===== config.mk =====
export PLATFORM = asap7
export DESIGN_NAME = mdio_mgmt_master
export DESIGN_NICKNAME = d
export VERILOG_FILES = /design/src/rtl/mdio_pkg.sv /design/src/rtl/mdio_clk_div.sv /design/src/rtl/mdio_mgmt_master.sv
export SDC_FILE = /design/constraint.sdc
export NUM_CORES = 1
export LEC_CHECK = 0
export BUFFER_PORTS_ARGS = -buffer_cell BUFx2_ASAP7_75t_R
export CORE_ASPECT_RATIO = 0.75
export CORE_MARGIN = 1
export CORE_UTILIZATION = 25
export CORNER = WC
export DETAILED_ROUTE_END_ITERATION = 8
export PLACE_DENSITY = 0.41
export SLEW_MARGIN = 5
export SYNTH_ARGS = -nofsm -noshare
export SYNTH_HDL_FRONTEND = slang
export SYNTH_SLANG_ARGS = --single-unit
export TNS_END_PERCENT = 10

===== constraint.sdc =====
# times in ps, capacitances in fF
create_clock -name clk -period 1155 [get_ports clk]
set_clock_uncertainty 5 [all_clocks]
set_input_delay 173.25 -clock clk [delete_from_list [all_inputs] [get_ports clk]]
set_output_delay 173.25 -clock clk [all_outputs]
set_load 1 [all_outputs]

===== src/rtl/mdio_pkg.sv =====
// -----------------------------------------------------------------------------
// mdio_pkg
// Shared definitions for the MDIO management master:
//   - start-of-frame (ST) and opcode (OP) codes for Clause 22 / Clause 45
//   - bit positions of the fields inside the 32-bit frame word
//   - frame FSM state type
//   - helpers that classify a frame word (valid / read-like)
// Configuration macro: MDIO_CL45_EN -- when defined, ST=00 (Clause 45) frames
// are accepted in addition to Clause 22 frames.
// -----------------------------------------------------------------------------
package mdio_pkg;

   // Start-of-frame codes
   localparam logic [1:0] ST_C22 = 2'b01;
   localparam logic [1:0] ST_C45 = 2'b00;

   // Clause 22 opcodes
   localparam logic [1:0] OP_C22_WR   = 2'b01;
   localparam logic [1:0] OP_C22_RD   = 2'b10;
   // Clause 45 opcodes
   localparam logic [1:0] OP_C45_ADDR = 2'b00;
   localparam logic [1:0] OP_C45_WR   = 2'b01;
   localparam logic [1:0] OP_C45_RD   = 2'b11;
   localparam logic [1:0] OP_C45_PRIA = 2'b10;

   // Turnaround pattern the master drives on write-like frames
   localparam logic [1:0] TA_WR = 2'b10;

   // Frame word field positions
   localparam int ST_MSB   = 31;
   localparam int ST_LSB   = 30;
   localparam int OP_MSB   = 29;
   localparam int OP_LSB   = 28;
   localparam int HDR_MSB  = 31;   // ST,OP,PHYAD,REGAD: the 14 header bits
   localparam int HDR_LSB  = 18;
   localparam int TA_MSB   = 17;
   localparam int TA_LSB   = 16;
   localparam int DATA_MSB = 15;
   localparam int DATA_LSB = 0;

`ifdef MDIO_CL45_EN
   localparam logic C45_ENABLED = 1'b1;
`else
   localparam logic C45_ENABLED = 1'b0;
`endif

   typedef enum logic [2:0] {IDLE, PRE, HDR, TA, DATA, DONE} mdio_state_t;

   // A frame is accepted for serialisation only with a known ST/OP pairing.
   function automatic logic frame_valid(input logic [1:0] st, input logic [1:0] op);
      logic c22_ok;
      logic c45_ok;
      c22_ok = (st == ST_C22) && ((op == OP_C22_WR) || (op == OP_C22_RD));
      c45_ok = (st == ST_C45) && ((op == OP_C45_ADDR) || (op == OP_C45_WR) ||
                                  (op == OP_C45_RD)   || (op == OP_C45_PRIA));
      return c22_ok || (C45_ENABLED && c45_ok);
   endfunction

   // OP[1]=1 marks every read-like opcode in both clauses (C22 10, C45 11/10).
   function automatic logic op_is_read(input logic [1:0] op);
      return op[1];
   endfunction

endpackage


===== src/rtl/mdio_clk_div.sv =====
// -----------------------------------------------------------------------------
// mdio_clk_div
// Generates MDC from clk while enabled: CLK_DIV clk low, then CLK_DIV clk high.
// When disabled (or in reset) MDC is held low and the phase counter cleared,
// so every frame starts with a full low half-period.
// Ports:
//   clk          in  clock
//   reset        in  synchronous active-high reset
//   i_en         in  divider enable (frame in progress)
//   o_mdc        out management clock
//   o_mdc_rise   out 1-cycle strobe: MDC goes 0->1 at this edge
//   o_mdc_fall   out 1-cycle strobe: MDC goes 1->0 at this edge
// -----------------------------------------------------------------------------
module mdio_clk_div #(
   parameter int CLK_DIV = 4
) (
   input  logic clk,
   input  logic reset,
   input  logic i_en,
   output logic o_mdc,
   output logic o_mdc_rise,
   output logic o_mdc_fall
);

   localparam int            CW       = $clog2(CLK_DIV + 1);
   localparam logic [CW-1:0] CNT_LAST = CW'(CLK_DIV - 1);

   logic [CW-1:0] r_cnt;
   logic          r_mdc;
   logic          w_wrap;

   assign w_wrap = i_en && (r_cnt == CNT_LAST);

   always_ff @(posedge clk) begin
      if (reset || !i_en) begin
         r_cnt <= '0;
         r_mdc <= 1'b0;
      end else if (w_wrap) begin
         r_cnt <= '0;
         r_mdc <= ~r_mdc;
      end else begin
         r_cnt <= r_cnt + CW'(1);
      end
   end

   assign o_mdc      = r_mdc;
   assign o_mdc_rise = w_wrap & ~r_mdc;
   assign o_mdc_fall = w_wrap &  r_mdc;

endmodule


===== src/rtl/mdio_mgmt_master.sv =====
// -----------------------------------------------------------------------------
// mdio_mgmt_master
// MDIO (IEEE 802.3 Clause 22) management master. Accepts one 32-bit frame word
// per MDIO_START while idle, sends PRE_LEN preamble ones followed by
// ST,OP,PHYAD,REGAD,TA,DATA on MDIO_OUT, and captures 16 read bits from MDIO_IN.
// Parameters: CLK_DIV (MDC half-period in clk, >=1), PRE_LEN (0..32).
// Configuration macro: MDIO_CL45_EN -- also accept ST=00 (Clause 45) frames.
// Ports:
//   clk, reset   clock, synchronous active-high reset
//   MDIO_START   frame request (taken only while BUSY=0)
//   T_DATA[31:0] frame word {ST,OP,PHYAD,REGAD,TA,DATA}
//   MDIO_IN      serial data from PHY
//   MDC          management clock (low while idle)
//   MDIO_OUT     serial data to PHY, MDIO_OE drive enable
//   RD_DATA      last read data, DATA_RDY pulses when it updates
//   BUSY         frame in progress, FRAME_ERR pulses on a rejected request
// -----------------------------------------------------------------------------
module mdio_mgmt_master
   import mdio_pkg::*;
#(
   parameter int CLK_DIV = 4,
   parameter int PRE_LEN = 32
) (
   input  logic        clk,
   input  logic        reset,
   input  logic        MDIO_START,
   input  logic [31:0] T_DATA,
   input  logic        MDIO_IN,
   output logic        MDC,
   output logic        MDIO_OUT,
   output logic        MDIO_OE,
   output logic [15:0] RD_DATA,
   output logic        DATA_RDY,
   output logic        BUSY,
   output logic        FRAME_ERR
);

   if (CLK_DIV < 1 || PRE_LEN < 0 || PRE_LEN > 32) begin : g_param_err
      $error("mdio_mgmt_master: illegal CLK_DIV/PRE_LEN");
   end

   localparam logic [4:0] PRE_LAST  = (PRE_LEN > 0) ? 5'(PRE_LEN - 1) : 5'd0;
   localparam logic [4:0] HDR_LAST  = 5'd13;
   localparam logic [4:0] TA_LAST   = 5'd1;
   localparam logic [4:0] DATA_LAST = 5'd15;

   logic        w_mdc, w_rise, w_fall;
   mdio_state_t r_state, w_state_nxt;
   logic [4:0]  r_cnt, w_cnt_nxt;
   logic [31:0] r_tx, w_tx_nxt, w_tx_load, w_tx_shift;
   logic [15:0] r_rx;
   logic [15:0] r_rd_data, w_rd_data_nxt;
   logic        r_out, w_out_nxt;
   logic        r_oe, w_oe_nxt;
   logic        r_busy, w_busy_nxt;
   logic        r_is_rd, w_is_rd_nxt;
   logic        r_rdy, w_rdy_nxt;
   logic        r_err, w_err_nxt;
   logic [1:0]  w_st, w_op;
   logic        w_valid;
   logic        w_unused;

   mdio_clk_div #(.CLK_DIV(CLK_DIV)) u_clk_div (
      .clk        (clk),
      .reset      (reset),
      .i_en       (r_busy),
      .o_mdc      (w_mdc),
      .o_mdc_rise (w_rise),
      .o_mdc_fall (w_fall)
   );

   assign w_st    = T_DATA[ST_MSB:ST_LSB];
   assign w_op    = T_DATA[OP_MSB:OP_LSB];
   assign w_valid = frame_valid(w_st, w_op);
   // The requested TA field is never sent: writes drive 1,0 and reads release.
   assign w_unused = ^T_DATA[TA_MSB:TA_LSB];

   // Read frames pad TA/DATA with ones so MDIO_OUT rests high while released.
   assign w_tx_load  = op_is_read(w_op) ?
                       {T_DATA[HDR_MSB:HDR_LSB], 18'h3FFFF} :
                       {T_DATA[HDR_MSB:HDR_LSB], TA_WR, T_DATA[DATA_MSB:DATA_LSB]};
   assign w_tx_shift = {r_tx[30:0], 1'b1};

   // ---- next-state / next-output: bits advance only on MDC falling edges ----
   always_comb begin
      w_state_nxt   = r_state;
      w_cnt_nxt     = r_cnt;
      w_tx_nxt      = r_tx;
      w_out_nxt     = r_out;
      w_oe_nxt      = r_oe;
      w_busy_nxt    = r_busy;
      w_is_rd_nxt   = r_is_rd;
      w_rd_data_nxt = r_rd_data;
      w_rdy_nxt     = 1'b0;
      w_err_nxt     = 1'b0;

      case (r_state)
         IDLE, DONE: begin
            w_state_nxt = IDLE;
            w_busy_nxt  = 1'b0;
            w_oe_nxt    = 1'b0;
            w_out_nxt   = 1'b1;
            if (MDIO_START) begin
               if (w_valid) begin
                  w_tx_nxt    = w_tx_load;
                  w_is_rd_nxt = op_is_read(w_op);
                  w_busy_nxt  = 1'b1;
                  w_oe_nxt    = 1'b1;
                  w_cnt_nxt   = 5'd0;
                  if (PRE_LEN > 0) begin
                     w_state_nxt = PRE;
                     w_out_nxt   = 1'b1;
                  end else begin
                     w_state_nxt = HDR;
                     w_out_nxt   = w_tx_load[31];
                  end
               end else begin
                  w_err_nxt = 1'b1;
               end
            end
         end
         PRE: begin
            if (w_fall) begin
               if (r_cnt == PRE_LAST) begin
                  w_state_nxt = HDR;
                  w_cnt_nxt   = 5'd0;
                  w_out_nxt   = r_tx[31];
               end else begin
                  w_cnt_nxt = r_cnt + 5'd1;
               end
            end
         end
         HDR: begin
            if (w_fall) begin
               w_tx_nxt  = w_tx_shift;
               w_out_nxt = r_tx[30];
               if (r_cnt == HDR_LAST) begin
                  w_state_nxt = TA;
                  w_cnt_nxt   = 5'd0;
                  w_oe_nxt    = ~r_is_rd;   // reads hand the line to the PHY at TA
               end else begin
                  w_cnt_nxt = r_cnt + 5'd1;
               end
            end
         end
         TA: begin
            if (w_fall) begin
               w_tx_nxt  = w_tx_shift;
               w_out_nxt = r_tx[30];
               if (r_cnt == TA_LAST) begin
                  w_state_nxt = DATA;
                  w_cnt_nxt   = 5'd0;
               end else begin
                  w_cnt_nxt = r_cnt + 5'd1;
               end
            end
         end
         DATA: begin
            if (w_fall) begin
               if (r_cnt == DATA_LAST) begin
                  w_state_nxt = DONE;
                  w_busy_nxt  = 1'b0;
                  w_oe_nxt    = 1'b0;
                  w_out_nxt   = 1'b1;
                  if (r_is_rd) begin
                     w_rd_data_nxt = r_rx;
                     w_rdy_nxt     = 1'b1;
                  end
               end else begin
                  w_tx_nxt  = w_tx_shift;
                  w_out_nxt = r_tx[30];
                  w_cnt_nxt = r_cnt + 5'd1;
               end
            end
         end
         default: w_state_nxt = IDLE;
      endcase
   end

   // ---- control / output registers ----
   always_ff @(posedge clk) begin
      if (reset) begin
         r_state   <= IDLE;
         r_cnt     <= 5'd0;
         r_out     <= 1'b1;
         r_oe      <= 1'b0;
         r_busy    <= 1'b0;
         r_is_rd   <= 1'b0;
         r_rd_data <= 16'd0;
         r_rdy     <= 1'b0;
         r_err     <= 1'b0;
      end else begin
         r_state   <= w_state_nxt;
         r_cnt     <= w_cnt_nxt;
         r_out     <= w_out_nxt;
         r_oe      <= w_oe_nxt;
         r_busy    <= w_busy_nxt;
         r_is_rd   <= w_is_rd_nxt;
         r_rd_data <= w_rd_data_nxt;
         r_rdy     <= w_rdy_nxt;
         r_err     <= w_err_nxt;
      end
   end

   // ---- shift registers: TX advances with the FSM, RX samples on MDC rise ----
   always_ff @(posedge clk) begin
      r_tx <= w_tx_nxt;
      if (r_state == DATA && w_rise) begin
         r_rx <= {r_rx[14:0], MDIO_IN};
      end
   end

   assign MDC       = w_mdc;
   assign MDIO_OUT  = r_out;
   assign MDIO_OE   = r_oe;
   assign RD_DATA   = r_rd_data;
   assign DATA_RDY  = r_rdy;
   assign BUSY      = r_busy;
   assign FRAME_ERR = r_err;

endmodule


==> results of run 1 <==
layer usage:
layer  up-vias  global-route usage (%)  wire (um)
M1        1748                       -          -
M2        2323                    12.2        610
M3         146                    8.34        524
M4          50                    2.06         76
M5           0                    1.65         53
M6           0                       0          0
M7           -                       0          0
synthesized netlist by cell type, types with 13 or more instances:
cell      number
OA211x2       39
NOR2x1        13
OR3x1         34
NAND2x1       44
INVx1         78
OA21x2        33
DFFHQNx1      82
BUFx2         27
BUFx3         25
AND3x1        17
AO21x1        47
layout by cell type, fill, tap and decap left out, drive strengths merged:
cell | netlist | final
AO22 | 1 | 1
AOI221 | 1 | 1
BUF | 58 | 74
AOI211 | 3 | 3
AO221 | 2 | 2
OR5 | 6 | 6
NOR3 | 5 | 5
AND4 | 4 | 4
AND5 | 1 | 1
OA21 | 33 | 33
NAND2 | 44 | 44
AND2 | 9 | 9
OR3 | 34 | 34
OR2 | 4 | 4
XOR2 | 3 | 3
NOR2 | 13 | 13
AO33 | 1 | 1
AND3 | 17 | 17
OAI21 | 8 | 8
AO21 | 47 | 47
OR4 | 6 | 6
OA22 | 2 | 2
AOI21 | 8 | 8
XNOR2 | 3 | 3
DFFHQN | 82 | 82
AO32 | 3 | 3
OA31 | 1 | 1
INV | 78 | 80
OA211 | 39 | 39
kinds of logic after synthesis:
logic type,after synthesis
AOI/OAI and AO/OA,149
xor gates and xnor gates,6
buffers and inverters,136
DFF,82
and+or+nand+nor,143
flip-flops by register name (all words and copies together), names as in the netlist:
name             cells
RD_DATA             16
MDIO_OE              1
MDIO_OUT             1
DATA_RDY             1
r_is_rd              1
FRAME_ERR            1
r_state              3
r_cnt                5
u_clk_div.o_mdc      1
BUSY                 1
r_tx                32
u_clk_div.r_cnt      3
r_rx                16
worst max-delay path by stage:
stage                               endpoint  slack, ps  depth (start not counted)
after floorplan           r_tx[25]$_DFFE_PP_        623                          8
after global placement    r_tx[20]$_DFFE_PP_        434                          7
after detailed placement  r_tx[22]$_DFFE_PP_        432                          6
after CTS                 r_tx[28]$_DFFE_PP_        428                          6
after global routing      r_tx[28]$_DFFE_PP_        396                          6
final                     r_tx[25]$_DFFE_PP_        430                          6
layout make-up:
cell class	count	share of cell area [%]
flip-flops and latches	82	35.7
inverters	78	5.09
well taps	100	4.35
clock inverters	2	0.217
multi-input cells	298	45.2
clock buffers	14	2.91
repair buffers	60	6.52
report_power, final:
| part | internal (W) | total, W | switching, W |
|---|---|---|---|
| logic | 0.0000496 | 0.0000948 | 0.0000446 |
| clock network | 0.0000259 | 0.0000492 | 0.0000233 |
| registers | 0.0000939 | 0.000105 | 0.0000112 |
| total | 0.000169 | 0.000249 | 0.0000792 |
metrics by stage:
step	utilization, %	worst slack, ps	total power, W
2_1_floorplan	-	623	0.000195
4_1_cts	27.3	428	0.000252
6_report	27.3	430	0.000249
3_5_place_dp	26.4	432	0.000204
3_3_place_gp	26.4	434	0.000203
5_1_grt	27.3	396	0.000260
worst max-delay path, cell delays in order, from the launching register on:
cell and delay [ps]:
DFFHQNx2 193, NAND2x1 86, NOR2x1 60, AO32x2 104
NOR2x1 62, BUFx2 116, OA21x2 64
==> flow_metrics.tcl, run 1 <==
set metrics [dict create \
    synth.avg_cell_area_um2 0.121 \
    netlist_area_um2 62.6 \
    grt_max_degree 39 \
    clock_sinks 82 \
    end_kind "register" \
    antenna_cells 0 \
    grt_setup_unrepaired "no" \
    grt_usage_pct 4.92 \
    rr_startpoint "r_state[1]$_SDFFE_PP0P_" \
    synthXorXnorAreaFrac_pct 1.54 \
    finalWirelength_um 1260 \
    syn_nets 552 \
    timing.fmax_ghz 1.38 \
    chipWidth_um 20.3 \
    hold_buffers 0 \
    coreArea_um2 246 \
    die_h_um 15.7 \
    avgViaCountPerCell 6.73 \
    first_pass_iters 2 \
    cap_violations 0 \
    clk_latency_ps 94 \
    yosys.area_share.simple_pct 21.2 \
    synthCells 516 \
    min_path_type "register to register" \
    start_util_pct 25.5 \
    drcViolationCount 0 \
    synthFlopType "DFFHQNx1" \
    finalNonFillerCells 634 \
    layout-drive-gt1-share_pct 32.4 \
    setup_violations 0 \
    rows 50 \
    ys_seq_area_share_pct 38.2 \
    cp-startpoint "r_state[1]$_SDFFE_PP0P_" \
    final_nets 565 \
    pwr_density_cell_nw_per_um2 3720 \
    htreeDepth 3 \
    cts_inserted_buffers 9 \
    status "finished clean" \
    synth-adder-area-share_pct 0 \
    rrSetupSlack_ps 430 \
    synth_comb_area_leader "compound AO/OA/AOI/OAI gates" \
    fin_setup_tns_ps 0 \
    die_area_um2 318 \
    p_leak_nw 838 \
    yosysTopAreaCellShare_pct 38.2 \
    route.detailed.wl_per_inst_um 1.99 \
    fill_cells 1167 \
    tightestPinTransition_ps 247 \
    cts_root_buf "BUFx4" \
    post-cts-setup-buffer-count 0 \
    ant_nets 0 \
    worst_hold_slack_ps 71.2 \
    overflow 0 \
    critPathArrivalTime_ps 794 \
    ir_worst_vdd_v 0.000972 \
    yosysUniqueCellTypes 34 \
    crit_fanout 38 \
    drt_iter0_markers 98 \
    synth_compound_area_share_pct 25.7 \
    hpwl_um 817 \
    io_buffers 55 \
    synth-seq-cells 82 \
    max-slew-margin-rel_pct 22.9 \
    yosys_warnings 1 \
    grt_pass1_vias 4049 \
    vias 4267 \
    reg2reg_depth 6 \
    io_pins 58 \
    grt_pass1_wl_um 2000 \
    cts_tree "done" \
    seq_area_um2 23.9 \
    crit_type "register to register" \
    design_area_um2 67.0 \
    placed_area_um2 64.9 \
    ctsResizeCount 0 \
    slew_violations 0 \
    multiInputGateArea_um2 30.3 \
    hold_depth 1 \
    r2r_end "r_tx[25]$_DFFE_PP_" \
    yosysTopAreaCell "DFFHQNx1" \
    fin_crit_sh_pct 62.7 \
    holdPathEnd "r_tx[16]$_DFFE_PP_" \
    cp.required_ps 1224 \
    gp_congestion 0.528 \
    synthArstFlopShare_pct 0 \
    hold_viol 0 \
    numPlacedInstances 618 \
    min_period_ps 725 \
    synth.area.top_cells "DFFHQNx1 38%, OA211x2 7.3%, AO21x1 6.6%" \
    cts.reportedPaths.clkPinSlew_ps 39 \
    areaGrowthSynthToFinish_pct 7.08 \
    worstHoldStart "r_tx[16]$_DFFE_PP_" \
    start_kind "register" \
    cts_buffer_depth 2 \
]
No activity file was read; power rests on OpenSTA's default activity.
==> run 2, diff against run 1 <==
ABC_AREA = 1   (was unset)
clock period = 670 ps   (was 1155 ps; I/O delays follow)
==> run 2 against run 1 <==
Power up 120%. Via count is 5.6% lower. First-iteration DRC count down 28%. Critical path depth increased by 4. Fmax grew 36%. Cell area rose by 6.7%. Die area grew 3.4%. Utilization increased by 0.68 points. Critical path type unchanged. Highest routed layer unchanged.
==> flow_metrics.tcl, run 2 <==
set metrics [dict create \
    numPlacedInstances 657 \
    yosysTopAreaCellShare_pct 36.8 \
    place_ws_ps 144 \
    htreeDepth 3 \
    layout_commonest_cell "INVx1" \
    cts_buffer_depth 2 \
    finalWirelength_um 1160 \
    wl_m3_um 519 \
    grt_usage_pct 4.49 \
    post-cts-setup-buffer-count 0 \
    syn_nets 563 \
    crit_type "register to register" \
    synthCells 527 \
    areaGrowthSynthToFinish_pct 10.1 \
    status "finished clean" \
    coreArea_um2 256 \
    fin_crit_sh_pct 79.5 \
    cts_root_buf "BUFx4" \
    crit_chain "INVx4 > NOR2x2 > NOR2x1 > NOR2x2 > NAND2x1 > NAND2x1 > BUFx6f > NOR2x2 > NAND2x1 > AOI21x1" \
    min_period_ps 532 \
    final_core_util_pct 28.0 \
    chipWidth_um 20.6 \
    cp_num_buf_inv 2 \
    synth.area.top_cells "DFFHQNx1 37%, OAI21x1 17%, INVx1 7.2%" \
    finalNonFillerCells 673 \
    largest_register_ff_count 32 \
    rows 51 \
    synthArstFlopShare_pct 0 \
    ant_nets 0 \
    grt_pass1_vias 4053 \
    hold_buffers 0 \
    p_leak_nw 789 \
    cap_violations 0 \
    cp.required_ps 758 \
    grt_pass1_wl_um 1940 \
    gp_congestion 0.526 \
    drt_iter0_markers 71 \
    hold_viol 0 \
    io_pins 58 \
    final_cell_mix "106 x INVx1, 92 x OAI21x1, 82 x DFFHQNx1" \
    tightestPinTransition_ps 226 \
    synth.most_common_cell "INVx1" \
    wl_m4_um 53 \
    fill_cells 1202 \
    overflow 0 \
    synth-seq-cells 82 \
    antenna_cells 0 \
    m2_length_um 535 \
    clk_latency_ps 97 \
    timing.fmax_ghz 1.88 \
    synth_common_cells "107 x INVx1, 92 x OAI21x1, 82 x DFFHQNx1, 53 x NOR2x1, 34 x AO21x1" \
    netlist_area_um2 65.0 \
    cts_tree "done" \
    yosys_warnings 1 \
    top_register "r_tx" \
    grt_setup_unrepaired "no" \
    slowest_stage "DFFHQNx1" \
    fin_setup_tns_ps 0 \
    setup_ws_ps 138 \
    ctsResizeCount 0 \
    ys_seq_area_share_pct 36.8 \
    end_kind "register" \
    clock_sinks 82 \
    ir_worst_vdd_v 0.00241 \
    critPathArrivalTime_ps 621 \
    max-slew-margin-rel_pct 29.2 \
    synthFlopType "DFFHQNx1" \
    max_stage_delay_ps 130 \
    layout-drive-gt1-share_pct 18.6 \
    drcViolationCount 0 \
    avgViaCountPerCell 5.99 \
    cts.reportedPaths.clkPinSlew_ps 46 \
    crit_fanout 38 \
    hpwl_um 833 \
    io_buffers 55 \
    cts_inserted_buffers 9 \
    die_h_um 16.0 \
    min_path_type "input port to register" \
    pwr_density_cell_nw_per_um2 7730 \
    first_pass_iters 3 \
    highest_layer "M5" \
    yosysTopAreaCell "DFFHQNx1" \
    vias 4028 \
    critical-path-top-delay-family "simple AND/OR/NAND/NOR gates" \
    start_kind "register" \
    slew_violations 0 \
    yosysUniqueCellTypes 32 \
    final_nets 602 \
    grt_max_degree 41 \
    setup_violations 0 \
    die_area_um2 329 \
    start_util_pct 25.4 \
    synth.avg_cell_area_um2 0.123 \
    route.detailed.wl_per_inst_um 1.72 \
]
==> run 2: where the power goes <==
part / internal, W / switching [W] / leakage [nW]
clock network: 0.0000292 / 0.0000465 / 30.2
logic: 0.000103 / 0.000186 / 521
registers: 0.000171 / 0.0000169 / 238
total: 0.000303 / 0.000249 / 789
==> run 2: cells by family (layout without fill, tap and decap cells) <==
group,after synthesis,after routing,share of synthesized area (%)
compound gates,185,185,32.0
buf+inv,144,188,13.3
simple gates,112,112,16.9
flops,82,82,36.8
xor+xnor,4,4,0.987
==> run 2: worst paths after layout <==
kind | to | cells past startpoint | slack [ps] | from
max | r_cnt[3]$_SDFFE_PP0P_ | 10 | 138 | r_state[1]$_SDFFE_PP0P_
min | r_rx[0]$_DFFE_PP_ | 2 | 24 | MDIO_IN
max reg2reg | r_cnt[3]$_SDFFE_PP0P_ | 10 | 138 | r_state[1]$_SDFFE_PP0P_
min reg2reg | RD_DATA[8]$_SDFFE_PP0P_ | 1 | 72 | RD_DATA[8]$_SDFFE_PP0P_
==> run 2: through the flow <==
stage                     area (um2)  power, W  hold WS (ps)
after detailed placement        69.0  0.000486          73.7
after floorplan                 65.0  0.000483          70.6
after global routing            71.5  0.000581          13.9
after global placement          69.0  0.000485          73.2
after CTS                       71.5  0.000560          17.9
final                           71.5  0.000553          23.5
==> run 2: per-layer routing <==
metal	up-vias	GRT usage, %
M6	0	0
M1	1743	-
M3	104	8.35
M4	50	1.57
M5	0	1.52
M7	-	0
M2	2131	10.5
==> run 2: final cells by class <==
type | instances | area [um2] | share of cell area [%]
Timing Repair Buffer | 62 | 4.71 | 6.58
Tap cell | 102 | 2.97 | 4.16
Multi-Input combinational cell | 301 | 32.4 | 45.3
Inverter | 110 | 4.96 | 6.93
Clock inverter | 6 | 1.46 | 2.04
Sequential cell | 82 | 23.9 | 33.4
Clock buffer | 10 | 1.12 | 1.57
